`src/rtl/sync_fifo.sv`:
```
// sync_fifo: single-clock FIFO with registered or FWFT read, thresholds, occupancy count and sticky errors
module sync_fifo #(
  parameter int DATA_WIDTH    = 32,
  parameter int ADDR_WIDTH    = 5,
  parameter bit FWFT          = 1'b0,
  parameter int AFULL_THRESH  = 2**ADDR_WIDTH - 4,
  parameter int AEMPTY_THRESH = 4
) (
  input  logic                  i_clk,
  input  logic                  i_rst,
  input  logic                  i_wr_en,
  input  logic [DATA_WIDTH-1:0] i_wr_data,
  input  logic                  i_rd_en,
  output logic [DATA_WIDTH-1:0] o_rd_data,
  output logic                  o_full,
  output logic                  o_empty,
  output logic                  o_almost_full,
  output logic                  o_almost_empty,
  output logic [ADDR_WIDTH:0]   o_count,
  output logic                  o_overflow,
  output logic                  o_underflow
);
  localparam int DEPTH = 2**ADDR_WIDTH;
  localparam logic [ADDR_WIDTH:0] af_lvl = AFULL_THRESH[ADDR_WIDTH:0];
  localparam logic [ADDR_WIDTH:0] ae_lvl = AEMPTY_THRESH[ADDR_WIDTH:0];
  localparam logic [ADDR_WIDTH:0] wrap = {1'b1, {ADDR_WIDTH{1'b0}}};
  localparam logic [ADDR_WIDTH:0] zero = '0;

  if (AEMPTY_THRESH < 0 || AEMPTY_THRESH >= AFULL_THRESH || AFULL_THRESH > DEPTH) begin : g_bad_thresh
    $error("sync_fifo: thresholds must satisfy 0 <= AEMPTY_THRESH < AFULL_THRESH <= DEPTH");
  end

  logic [DATA_WIDTH-1:0] mem [DEPTH];
  logic [ADDR_WIDTH:0] wr_ptr, rd_ptr, wr_nxt, rd_nxt, count_nxt;
  logic wr_acc, rd_acc;

  assign wr_acc    = i_wr_en & ~o_full;
  assign rd_acc    = i_rd_en & ~o_empty;
  assign wr_nxt    = wr_ptr + {zero[ADDR_WIDTH:1], wr_acc};
  assign rd_nxt    = rd_ptr + {zero[ADDR_WIDTH:1], rd_acc};
  assign count_nxt = o_count + {zero[ADDR_WIDTH:1], wr_acc} - {zero[ADDR_WIDTH:1], rd_acc};

  // storage is left unreset so it maps onto block RAM
  always_ff @(posedge i_clk)
    if (wr_acc) mem[wr_ptr[ADDR_WIDTH-1:0]] <= i_wr_data;

  // pointers, count and all flags advance together from the next-state values
  always_ff @(posedge i_clk) begin
    if (i_rst) begin
      wr_ptr         <= '0;
      rd_ptr         <= '0;
      o_count        <= '0;
      o_full         <= 1'b0;
      o_empty        <= 1'b1;
      o_almost_full  <= 1'b0;
      o_almost_empty <= 1'b1;
      o_overflow     <= 1'b0;
      o_underflow    <= 1'b0;
    end else begin
      wr_ptr         <= wr_nxt;
      rd_ptr         <= rd_nxt;
      o_count        <= count_nxt;
      o_full         <= (wr_nxt ^ rd_nxt) == wrap;
      o_empty        <= wr_nxt == rd_nxt;
      o_almost_full  <= count_nxt >= af_lvl;
      o_almost_empty <= count_nxt <= ae_lvl;
      o_overflow     <= o_overflow | (i_wr_en & o_full);
      o_underflow    <= o_underflow | (i_rd_en & o_empty);
    end
  end

  if (FWFT) begin : g_fwft
    assign o_rd_data = mem[rd_ptr[ADDR_WIDTH-1:0]];
  end else begin : g_reg
    // registered read: capture the head on each accepted pop, hold otherwise
    always_ff @(posedge i_clk)
      if (i_rst) o_rd_data <= '0;
      else if (rd_acc) o_rd_data <= mem[rd_ptr[ADDR_WIDTH-1:0]];
  end
endmodule

```
`config.mk`:
```
export PLATFORM = asap7
export DESIGN_NAME = sync_fifo
export DESIGN_NICKNAME = d
export VERILOG_FILES = /design/src/rtl/sync_fifo.sv
export SDC_FILE = /design/constraint.sdc
export NUM_CORES = 1
export LEC_CHECK = 0
export ABC_AREA = 0
export BUFFER_PORTS_ARGS = -buffer_cell BUFx2_ASAP7_75t_R
export CAP_MARGIN = 20
export CORE_ASPECT_RATIO = 1.25
export CORE_MARGIN = 2.5
export CORE_UTILIZATION = 50
export CORNER = BC
export CTS_CLUSTER_SIZE = 16
export DETAILED_ROUTE_END_ITERATION = 6
export PLACE_DENSITY = 0.8
export SKIP_LAST_GASP = 1
export SLEW_MARGIN = 20
export SYNTH_ARGS = -nofsm -noshare
export SYNTH_HDL_FRONTEND = slang
export SYNTH_SLANG_ARGS = --single-unit
```
`constraint.sdc`:
```
# times in ps, capacitances in fF
create_clock -name i_clk -period 220 [get_ports i_clk]
set_input_delay 44 -clock i_clk [delete_from_list [all_inputs] [get_ports i_clk]]
set_output_delay 44 -clock i_clk [all_outputs]
set_load 1 [all_outputs]
```
Word-level counts from Yosys, hierarchy flattened

Memory sizes are Yosys's and may differ from the RTL's. A register that Yosys moved wholly into a read port is not among the register bits.
Cells that the tools add are included.

Register bits after elaboration: 24
Bits in writable memories: 1024
Input port bits: 36
Output and inout port bits: 44
Logic and storage cells: 29
Memories: 1

Add/subtract/negate cells: 4
$lt $le $gt $ge: 2
Eq/ne operators: 2
Mux-type cells: 2
Bitwise gates (word level): 9

Memories:

| memory | words | width | read ports | clocked after memory_dff | write ports | RTL line | RTL |
|---|---|---|---|---|---|---|---|
| mem    | 32    | 32    | 1          | 1                        | 1           | 33       | `logic [DATA_WIDTH-1:0] mem [DEPTH];` |

Operators by type and width:

| cell               | number |
|---|---|
| $add 6x1->6        | 3 |
| $eq 6x6->1         | 1 |
| $eq 6x6->1 const B | 1 |
| $ge 6x5->1 const B | 1 |
| $le 6x3->1 const B | 1 |
| $sub 6x1->6        | 1 |
| $xor 6x6->6        | 1 |
| $and 1x1->1        | 4 |
| $mux 1             | 2 |
| $not 1->1          | 2 |
| $or 1x1->1         | 2 |

Longest topological paths before layout

Gate-level depths: netlist (run 1).

Depth in word-level cells: 5
Gate-level depth with buffers: 10
Mapped depth without buffers: 10

Worst setup path before layout (run 1)

OpenSTA, ideal clock, no wires.

Path type: register to register
From: register o_full
To: register o_almost_full
Setup time: 7.7 ps
Arrival time: 241.3 ps
Required time: 212.3 ps
Path slack: -29.0 ps
Cell stages (with the launch flop): 11
Buffers on the path: 0
Period minus slack after synthesis: 249.0 ps
Cell sequence: DFFHQNx1 > AND2x2 > XNOR2x2 > OR2x2 > FAx1 > INVx1 > AND3x1 > OR3x1 > OA211x2 > AO21x1 > AO21x1

Cells in the longest elaborated chain, start to end: 5

Ends and longest elaborated chain:

| element                | RTL line | RTL |
|---|---|---|
| start, declared        | 15       | `output logic o_full,` |
| start signal, assigned | 63       | `o_full <= (wr_nxt ^ rd_nxt) == wrap;` |
| $not 1->1              | 37       | `assign wr_acc = i_wr_en & ~o_full;` |
| $and 1x1->1            | 37       |  |
| $add 6x1->6            | 41       | `assign count_nxt = o_count + {zero[ADDR_WIDTH:1], wr_acc} - {zero[ADDR_WIDTH:1], rd_acc};` |
| $sub 6x1->6            | 41       |  |
| $ge 6x5->1             | 65       | `o_almost_full <= count_nxt >= af_lvl;` |
| end signal, assigned   | 65       |  |
| end, declared          | 17       | `output logic o_almost_full,` |

No other way between the ends.
A chain may end at the register's enable or synchronous reset.

==> impl_metrics.json, run 1 <==
{
  "tritoncts": "done",
  "initialDrtViolationCount": 1259,
  "final_net_count": 5936,
  "portBuffers": 79,
  "wl_m2_um": 6060,
  "worst_ir_drop_vdd_uv": 9480,
  "final.min_clock_period_ps": 261,
  "yosys_register_bits": 1080,
  "fmaxAchievable_ghz": 3.84,
  "synthesis.nets": 5826,
  "die_y_um": 47.6,
  "timing.critical_path.slowest_stage_cell": "DFFHQNx3_ASAP7_75t_R",
  "cp.arrival_ps": 335,
  "finalWeightedCongestion": 0.582,
  "vias": 51000,
  "antenna_left": 0,
  "insertion_delay_ps": 85,
  "detailedPlace.worstSlack_ps": -42.0,
  "total_setup_violations_reported_at_the_end_of_the_flow": 298,
  "drv.max_cap_violation_count": 0,
  "drt-total-wl_um": 17900,
  "floorplan.initialDensity_pct": 50.3,
  "area_delta_synth_final_pct": 10.6,
  "postSynthAreaPerCell_sq_um": 0.125,
  "synthCells": 5789,
  "slew_viol_final": 0,
  "rows": 157,
  "clock_sinks": 1080,
  "synth-warning-count": 1,
  "cts_buffers": 77,
  "core_box_area_sq_um": 1440,
  "synth_sequential_area_ratio_pct": 43.4,
  "fin_worst_hold_slack_ps": 6.96,
  "route.detailed.vias_per_inst": 8.10,
  "grt-ovfl-total": 0,
  "syn_area_sq_um": 726,
  "timing.final.hold_violations": 0,
  "startpoint_type": "register",
  "worst-setup-path-type": "reg -> reg",
  "critPathBufInv": 3,
  "drc": 0,
  "floorplan.die.width_um": 39.1,
  "drt_first_pass_iters": 5,
  "cellLeakagePower_nw": 591,
  "cellPowerDensity_nw_per_um2": 22600,
  "worst-slew-pin-transition_ps": 124,
  "rsz0062_at_grt": "yes",
  "clockBufferDepth": 3,
  "vias_in_the_first_global_route": 43400,
  "ctsHtreeMaxLevel": 3,
  "failed_checks": "negative setup slack",
  "dieArea_sq_um": 1860,
  "path_cells": "INVx5 -> BUFx12f -> BUFx6f -> OA211x2 -> OA21x2 -> OA33x2 -> AO21x1 -> OA211x2",
  "detailroute.wirelength.m3_um": 8800,
  "cpPeakStageDelay_ps": 57,
  "m4WireLength_um": 2680,
  "critical_path_data_required_time_ps": 295,
  "layout_worst_path_cycle_share_pct": 118,
  "detailed_place_hpwl_um": 11200,
  "critical-path-top-cell-by-count": "OA211x2_ASAP7_75t_R",
  "final_core_utilization_pct": 55.7,
  "crit_path_max_fanout": 23,
  "grt_pass1_wl_um": 24900,
  "layout-drive-gt1-share_pct": 29.3,
  "ys_types": 34,
  "timing.critical_path.to_type": "register",
  "avgRoutedWirePerCell_um": 2.85,
  "grt.total_usage_pct": 10.6,
  "diodes_inserted": 0,
  "dpl-instance-area_sq_um": 744,
  "min_path_type": "in -> reg",
  "cts_clk_pin_slew_worst_paths_ps": 12,
  "run_status": "finished, violations left",
  "worst_setup_margin_ps": -40.6,
  "clock_tree.root_cell": "BUFx8_ASAP7_75t_R",
  "io_pins": 80,
  "crit_family": "compound AO/OA/AOI/OAI gates",
  "clock_skew_after_layout_ps": 9.77,
  "grt_start_max_net_pins": 42,
  "post-route-cell-area_sq_um": 803,
  "slew_headroom_pct": 61.3
}
[power breakdown]
| part | total, mW | leakage (nW) | switching, mW | internal, mW |
|---|---|---|---|---|
| Combinational | 3.43 | 424 | 1.40 | 2.03 |
| Sequential | 8.91 | 142 | 0.500 | 8.41 |
| Clock | 5.80 | 24.7 | 2.72 | 3.08 |
[kinds of logic after synthesis]
logic type,share of synthesized area [%]
xor gates and xnor gates,0.599
adders and majority gates,0.0281
and+or+nand+nor,19.8
AOI/OAI and AO/OA,26.6
buffers and inverters,9.56
DFF,43.4
[synth_stat cells, drive strengths merged]
master / count / area [sq um]
AND5: 1 / 0.117
INV: 566 / 24.8
OR3: 7 / 0.612
XOR2: 6 / 0.962
AND4: 7 / 0.714
OR5: 3 / 0.350
AOI21: 2 / 0.233
OA21: 256 / 26.1
DFFHQN: 1080 / 315
AND2: 18 / 1.57
XNOR2: 21 / 3.38
AO21: 1063 / 93.0
BUF: 546 / 44.6
OA33: 64 / 9.33
AOI211: 1 / 0.175
OA211: 546 / 63.7
AO31: 1 / 0.233
NOR2: 1050 / 92.4
OAI21: 1 / 0.117
OA31: 1 / 0.219
NOR3: 1 / 0.160
OA22: 1 / 0.146
OR2: 7 / 0.612
AND3: 16 / 1.40
NAND2: 521 / 45.6
OR4: 2 / 0.204
FA: 1 / 0.204
[per-stage QoR]
| step | setup TNS (ps) | instances | power [mW] |
|---|---|---|---|
| after detailed placement | -9376 | 6093 | 12.3 |
| after CTS | -962 | 6234 | 18.0 |
| after floorplan | -163 | 5789 | 11.9 |
| after global routing | -4867 | 6302 | 18.5 |
| final | -2839 | 6302 | 18.1 |
| after global placement | -8868 | 6093 | 12.3 |
[flip-flops by register name (all words and copies together) (netlist names)]
register,count
o_count,6
o_almost_empty,1
wr_ptr,6
o_overflow,1
o_underflow,1
o_almost_full,1
mem,1024
rd_ptr,6
o_rd_data,32
o_empty,1
o_full,1
[path summary, 6_finish.rpt]
kind            startpoint            end  slack (ps)  cells past startpoint
max              rd_ptr[0]  o_rd_data[31]         -41                      8
min          i_wr_data[12]    mem[11][12]           7                      2
max reg2reg      rd_ptr[0]  o_rd_data[31]         -41                      8
min reg2reg     mem[14][6]     mem[14][6]          49                      2
[area by class of cell]
| cell class | count | area [sq um] |
|---|---|---|
| clock buffers | 83 | 23.8 |
| clock inverters | 6 | 1.52 |
| fillers | 6477 | 639 |
| inverters | 566 | 24.9 |
| multi-input cells | 3598 | 350 |
| flip-flops and latches | 1080 | 315 |
| well taps | 393 | 11.5 |
| repair buffers | 576 | 76.1 |
[placed cells by master, fill, tap and decap left out, types with 9 or more instances in the layout]
cell type and instances:
AND2x2_ASAP7_75t_R 14, AND3x4_ASAP7_75t_R 10, AO21x1_ASAP7_75t_R 1063, BUFx12f_ASAP7_75t_R 88, BUFx16f_ASAP7_75t_R 68, BUFx2_ASAP7_75t_R 96
BUFx3_ASAP7_75t_R 167, BUFx4_ASAP7_75t_R 16, BUFx4f_ASAP7_75t_R 38, BUFx6f_ASAP7_75t_R 177, BUFx8_ASAP7_75t_R 9, DFFHQNx1_ASAP7_75t_R 1072
INVx1_ASAP7_75t_R 562, NAND2x1_ASAP7_75t_R 519, NOR2x1_ASAP7_75t_R 936, NOR2x2_ASAP7_75t_R 114, OA211x2_ASAP7_75t_R 546, OA21x2_ASAP7_75t_R 256
OA33x2_ASAP7_75t_R 64, XNOR2x2_ASAP7_75t_R 20
[repair_timing]
item                                    CTS  global route
hold endpoints to repair                 43             0
pin swaps                                30            17
cloned                                   21            43
endpoints found under the setup margin  294           637
resized for setup                       149           235
hold buffers                             10             0
setup buffers                            21            26
[layer usage]
| layer | vias up | global-route usage [%] | part of all wire [%] |
|---|---|---|---|
| M7 | - | 0 | 0 |
| M6 | 0 | 0 | 0.022 |
| M5 | 4 | 1.72 | 2.2 |
| M4 | 297 | 2.74 | 15 |
| M3 | 3816 | 22.0 | 49 |
| M2 | 27700 | 24.7 | 34 |
| M1 | 19200 | - | - |
Note: power is estimated with default switching activity, not from simulation.
==> run 2: changes to the inputs <==
--- a/config.mk
+++ b/config.mk
@@ -8,7 +8,7 @@
 export ABC_AREA = 0
 export BUFFER_PORTS_ARGS = -buffer_cell BUFx2_ASAP7_75t_R
 export CAP_MARGIN = 20
-export CORE_ASPECT_RATIO = 1.25
+export CORE_ASPECT_RATIO = 0.7
 export CORE_MARGIN = 2.5
 export CORE_UTILIZATION = 50
 export CORNER = BC
==> impl_metrics.json, run 2 (synthesized netlist as in run 1, its figures left out) <==
{
  "floorplan.die.width_um": 50.5,
  "drc": 0,
  "layout_common_cells": "1074 x DFFHQNx1_ASAP7_75t_R, 1063 x AO21x1_ASAP7_75t_R, 938 x NOR2x1_ASAP7_75t_R",
  "nFillCells": 6275,
  "detailed_place_hpwl_um": 11100,
  "cts_buffers": 77,
  "hold_path_startpoint": "i_wr_data[0]",
  "vias_in_the_first_global_route": 43700,
  "cellLeakagePower_nw": 597,
  "initialDrtViolationCount": 1457,
  "clock_sinks": 1080,
  "grt.total_usage_pct": 10.6,
  "min_path_type": "in -> reg",
  "worst-slew-pin-transition_ps": 124,
  "io_pins": 80,
  "run_status": "finished, violations left",
  "clock_skew_after_layout_ps": 10.5,
  "drt_first_pass_iters": 5,
  "rows": 117,
  "mostFrequentLayoutCell": "DFFHQNx1_ASAP7_75t_R",
  "rsz0062_at_grt": "yes",
  "timing.critical_path.slowest_stage_cell": "DFFHQNx3_ASAP7_75t_R",
  "drv.max_cap_violation_count": 0,
  "slew_viol_final": 0,
  "grt_start_max_net_pins": 71,
  "dieArea_sq_um": 1860,
  "fmaxAchievable_ghz": 3.72,
  "detailroute.wirelength.m3_um": 8120,
  "clock_tree.root_cell": "BUFx16f_ASAP7_75t_R",
  "worst_ir_drop_vdd_uv": 11500,
  "startpoint_type": "register",
  "crit_path_max_fanout": 32,
  "portBuffers": 79,
  "timing.critical_path.to_type": "register",
  "core_box_area_sq_um": 1440,
  "ctsHtreeMaxLevel": 3,
  "grt_pass1_wl_um": 25100,
  "grt-ovfl-total": 0,
  "drt-total-wl_um": 17900,
  "insertion_delay_ps": 80,
  "route.detailed.vias_per_inst": 8.29,
  "total_setup_violations_reported_at_the_end_of_the_flow": 542,
  "floorplan.initialDensity_pct": 50.5,
  "failed_checks": "negative setup slack",
  "tritoncts": "done",
  "timing.final.hold_violations": 0,
  "path_cells": "BUFx3 -> BUFx6f -> OA211x2 -> OA21x2 -> OA33x2 -> AO21x1 -> OA211x2",
  "worst_setup_margin_ps": -49.1,
  "placed_cells": 5982,
  "wl_m2_um": 6330,
  "diodes_inserted": 0,
  "cellPowerDensity_nw_per_um2": 24700,
  "m4WireLength_um": 3100,
  "crit_start": "rd_ptr[0]",
  "detailedPlace.worstSlack_ps": -37.7,
  "antenna_left": 0,
  "final_net_count": 5909,
  "layout_worst_path_cycle_share_pct": 122,
  "clockBufferDepth": 3,
  "avgRoutedWirePerCell_um": 2.90,
  "fin_total_pwr_mw": 19.9,
  "cpPeakStageDelay_ps": 53,
  "die_y_um": 36.9,
  "critical_path_data_required_time_ps": 288,
  "cts_clk_pin_slew_worst_paths_ps": 13,
  "largest_register_ffs": 1024,
  "layout-drive-gt1-share_pct": 29.1,
  "final_core_utilization_pct": 56.2,
  "vias": 51200,
  "final.min_clock_period_ps": 269,
  "post_layout_cell_count": 6183,
  "slew_headroom_pct": 61.3,
  "finalWeightedCongestion": 0.584,
  "startpoint_of_the_most_critical_register_to_register_path": "rd_ptr[0]",
  "critical-path-top-cell-by-count": "OA211x2_ASAP7_75t_R",
  "area_delta_synth_final_pct": 11.2,
  "cp.arrival_ps": 337,
  "worst-setup-path-type": "reg -> reg"
}
run 2: cell types whose count changed in the layout (fill, tap and decap cells not counted), moves of 3 or more:
cell                 delta
BUFx4_ASAP7_75t_R       -9
BUFx12f_ASAP7_75t_R    -12
BUFx8_ASAP7_75t_R       -9
AND3x2_ASAP7_75t_R      +3
BUFx3_ASAP7_75t_R       -3
BUFx24_ASAP7_75t_R     +74
BUFx2_ASAP7_75t_R       +4
BUFx6f_ASAP7_75t_R      -8
AND2x2_ASAP7_75t_R      -4
AND2x4_ASAP7_75t_R      +4
BUFx16f_ASAP7_75t_R    -58
run 2: final cells by class:
type                       instances  area (sq um)  area share, %
clock buffer                      93          35.3           4.37
sequential                      1080           315           39.0
tap                              293          8.54           1.06
inverter                         566          24.9           3.08
multi-input combinational       3599           350           43.3
clock inverter                     4          1.22          0.152
timing repair buffer             548          72.2           8.95
run 2: through the flow:
stage	TNS, ps	hold slack, ps	cell area, sq um
CTS	-1077	0.504	787
global route	-4330	6.08	807
global placement	-12090	48.6	740
floorplan	-163	47.6	729
finish	-4784	11.0	807
detailed placement	-12436	48.5	740
run 2: layer usage:
metal	track usage (%)	share of wire, %	vias to the layer above
M1	-	-	19200
M2	25.9	35	27900
M3	20.0	45	3859
M4	4.33	17	313
M5	1.64	2.1	4
M6	0	0.028	0
M7	0	0	-
run 2: repair_timing:
item,4_1_cts,5_1_grt
hold buffers,6,0
resized for setup,100,241
pin swaps,11,20
setup buffers,20,26
hold endpoints to repair,8,0
gates cloned,12,43
endpoints found under the setup margin,372,336
run 2: critical path: cells and delay by family, from the launching register on:
kind                   cells  cell delay (ps)
AOI/OAI and AO/OA          5              142
buffers and inverters      2               38
DFF                        1               53
run 2: final timing paths:
check | end | slack (ps) | cells past startpoint
min | mem[28][0] | 11 | 2
max reg2reg | o_rd_data[14] | -49 | 7
max | o_rd_data[14] | -49 | 7
min reg2reg | mem[14][16] | 49 | 2
run 2: report_power, final:
part,internal [mW],switching (mW)
Combinational,2.00,1.42
Clock,4.82,2.79
Sequential,8.40,0.501
==> run 3: changes to the inputs <==
--- a/config.mk
+++ b/config.mk
@@ -20,3 +20,4 @@
 export SYNTH_ARGS = -nofsm -noshare
 export SYNTH_HDL_FRONTEND = slang
 export SYNTH_SLANG_ARGS = --single-unit
+export TNS_END_PERCENT = 20
==> impl_metrics.json, run 3 (synthesized netlist as in run 1, its figures left out) <==
{
  "path_cells": "BUFx12f -> BUFx12f -> BUFx3 -> NAND2x1 -> OA211x2 -> OA21x2 -> OA33x2 -> AO21x1 -> OA211x2",
  "cts_clk_pin_slew_worst_paths_ps": 12,
  "vias": 51200,
  "drv.max_cap_violation_count": 0,
  "ctsHtreeMaxLevel": 3,
  "clock_tree.root_cell": "BUFx16f_ASAP7_75t_R",
  "cpPeakStageDelay_ps": 54,
  "mostFrequentLayoutCell": "DFFHQNx1_ASAP7_75t_R",
  "antenna_left": 0,
  "vias_in_the_first_global_route": 43300,
  "rows": 117,
  "tritoncts": "done",
  "hold_path_startpoint": "i_wr_data[22]",
  "power.clock.fraction_pct": 37.9,
  "layout_common_cells": "1077 x DFFHQNx1_ASAP7_75t_R, 1063 x AO21x1_ASAP7_75t_R, 960 x NOR2x1_ASAP7_75t_R",
  "diodes_inserted": 0,
  "final.min_clock_period_ps": 267,
  "run_status": "finished, violations left",
  "drc": 0,
  "cp.arrival_ps": 337,
  "largest_register_ffs": 1024,
  "crit_path_max_fanout": 11,
  "floorplan.initialDensity_pct": 50.5,
  "startpoint_type": "register",
  "worst_setup_margin_ps": -46.9,
  "detailed_place_hpwl_um": 11400,
  "seq_power_share_pct": 44.8,
  "floorplan.die.width_um": 50.5,
  "internal-power_mw": 15.2,
  "critPathBufInv": 3,
  "timing.critical_path.to_type": "register",
  "clockBufferDepth": 3,
  "cellLeakagePower_nw": 605,
  "layout_worst_path_cycle_share_pct": 121,
  "nFillCells": 6173,
  "p_sw_share_pct": 23.6,
  "finalWeightedCongestion": 0.573,
  "final_core_utilization_pct": 56.3,
  "crit_family": "compound AO/OA/AOI/OAI gates",
  "cellPowerDensity_nw_per_um2": 24600,
  "startpoint_of_the_most_critical_register_to_register_path": "rd_ptr[1]",
  "min_path_type": "in -> reg",
  "worst_ir_drop_vdd_uv": 11100,
  "hold-path-cell-count": 2,
  "detailedPlace.worstSlack_ps": -39.2,
  "avgRoutedWirePerCell_um": 2.88,
  "grt_pass1_wl_um": 25300,
  "total_setup_violations_reported_at_the_end_of_the_flow": 701,
  "area_delta_synth_final_pct": 11.5,
  "failed_checks": "negative setup slack",
  "drt_first_pass_iters": 5,
  "die_y_um": 36.9,
  "slew_headroom_pct": 59.0,
  "timing.final.hold_violations": 0,
  "dieArea_sq_um": 1860,
  "worstHoldEndpoint": "mem[18][22]",
  "power_frac_comb_pct": 17.3,
  "fmaxAchievable_ghz": 3.75,
  "io_pins": 80,
  "grt-ovfl-total": 0,
  "final_net_count": 5938,
  "worst-slew-pin-transition_ps": 131,
  "grt_start_max_net_pins": 60,
  "portBuffers": 79,
  "slew_viol_final": 0,
  "grt.total_usage_pct": 10.7,
  "insertion_delay_ps": 78,
  "cts_buffers": 77,
  "regToRegEndpoint": "o_rd_data[11]",
  "rsz0062_at_grt": "yes",
  "r2r_slack_ps": -47,
  "layout-drive-gt1-share_pct": 28.9,
  "initialDrtViolationCount": 1524,
  "route.detailed.vias_per_inst": 8.24,
  "timing.critical_path.slowest_stage_cell": "DFFHQNx3_ASAP7_75t_R",
  "clock_skew_after_layout_ps": 10.1,
  "core_box_area_sq_um": 1440,
  "clock_sinks": 1080,
  "worst-setup-path-type": "reg -> reg",
  "number_of_cells_on_the_worst_reg_to_reg_path": 9,
  "critical_path_data_required_time_ps": 290,
  "p_sw_mw": 4.69,
  "drt-total-wl_um": 17900
}
run 3: cell types whose count changed in the layout (fill, tap and decap cells not counted), moves of 3 or more:
cell	previous run	this run
AND3x2_ASAP7_75t_R	4	0
BUFx12f_ASAP7_75t_R	76	82
BUFx2_ASAP7_75t_R	100	97
BUFx3_ASAP7_75t_R	164	185
BUFx4f_ASAP7_75t_R	39	28
BUFx6f_ASAP7_75t_R	169	187
DFFHQNx1_ASAP7_75t_R	1074	1077
DFFHQNx2_ASAP7_75t_R	3	0
NOR2x1_ASAP7_75t_R	938	960
NOR2x2_ASAP7_75t_R	112	90
run 3: per-layer routing:
layer / track usage [%] / up-vias / wire length, um
M5: 1.58 / 2 / 365
M3: 20.1 / 4008 / 8030
M1: - / 19200 / -
M6: 0 / 0 / 1
M2: 26.8 / 27700 / 6380
M7: 0 / - / 0
M4: 3.89 / 290 / 3140
run 3: through the flow:
stage	hold slack [ps]	TNS, ps	cell area [sq um]	power (mW)	cells
after global routing	7.88	-7787	809	20.3	6211
after global placement	48.6	-13228	743	12.3	6007
after detailed placement	48.5	-14597	743	12.4	6007
after floorplan	47.6	-126	727	11.9	5789
final	11.8	-6365	809	19.9	6211
after CTS	0.478	-3132	788	19.7	6136
run 3: power by group through the flow:
| stage | Sequential [mW] | Clock, mW | Combinational, mW |
|---|---|---|---|
| 2_1_floorplan | 9.06 | 0 | 2.85 |
| 3_3_place_gp | 9.11 | 0 | 3.22 |
| 3_5_place_dp | 9.11 | 0 | 3.25 |
| 4_1_cts | 8.89 | 7.52 | 3.29 |
| 5_1_grt | 8.93 | 7.76 | 3.57 |
| 6_report | 8.90 | 7.55 | 3.44 |
run 3: worst max path at each step:
stage | slack, ps | cells past startpoint | to | start
after global routing | -49 | 9 | o_rd_data[11] | rd_ptr[1]
final | -47 | 9 | o_rd_data[11] | rd_ptr[1]
after CTS | -32 | 9 | o_rd_data[15] | rd_ptr[1]
after floorplan | -22 | 10 | o_almost_full | o_full
after detailed placement | -39 | 11 | o_almost_full | i_wr_en
after global placement | -42 | 11 | o_almost_full | i_wr_en
run 3: what timing repair did:
| action | 4_1_cts | 5_1_grt |
|---|---|---|
| hold buffers | 5 | 0 |
| gates cloned | 11 | 32 |
| endpoints found under the setup margin | 505 | 747 |
| gates resized for setup | 90 | 219 |
| pin swaps | 10 | 44 |
| setup buffers | 17 | 47 |
| endpoints found under the hold margin | 12 | 0 |
run 3: area by class of cell:
class	count	area, sq um	area share, %
well taps	293	8.54	1.06
clock inverters	4	1.28	0.159
inverters	566	24.8	3.07
clock buffers	92	34.8	4.30
multi-input cells	3597	348	43.0
flip-flops and latches	1080	315	38.9
repair buffers	579	76.6	9.47
run 3: worst reg2reg max path, delay by kind of cell (launching register included):
family                 cells  stage delay, ps
buffers and inverters      3              82
AO/OA/AOI/OAI              5             119
flip-flops                 1              54
AND/OR/NAND/NOR            1               7
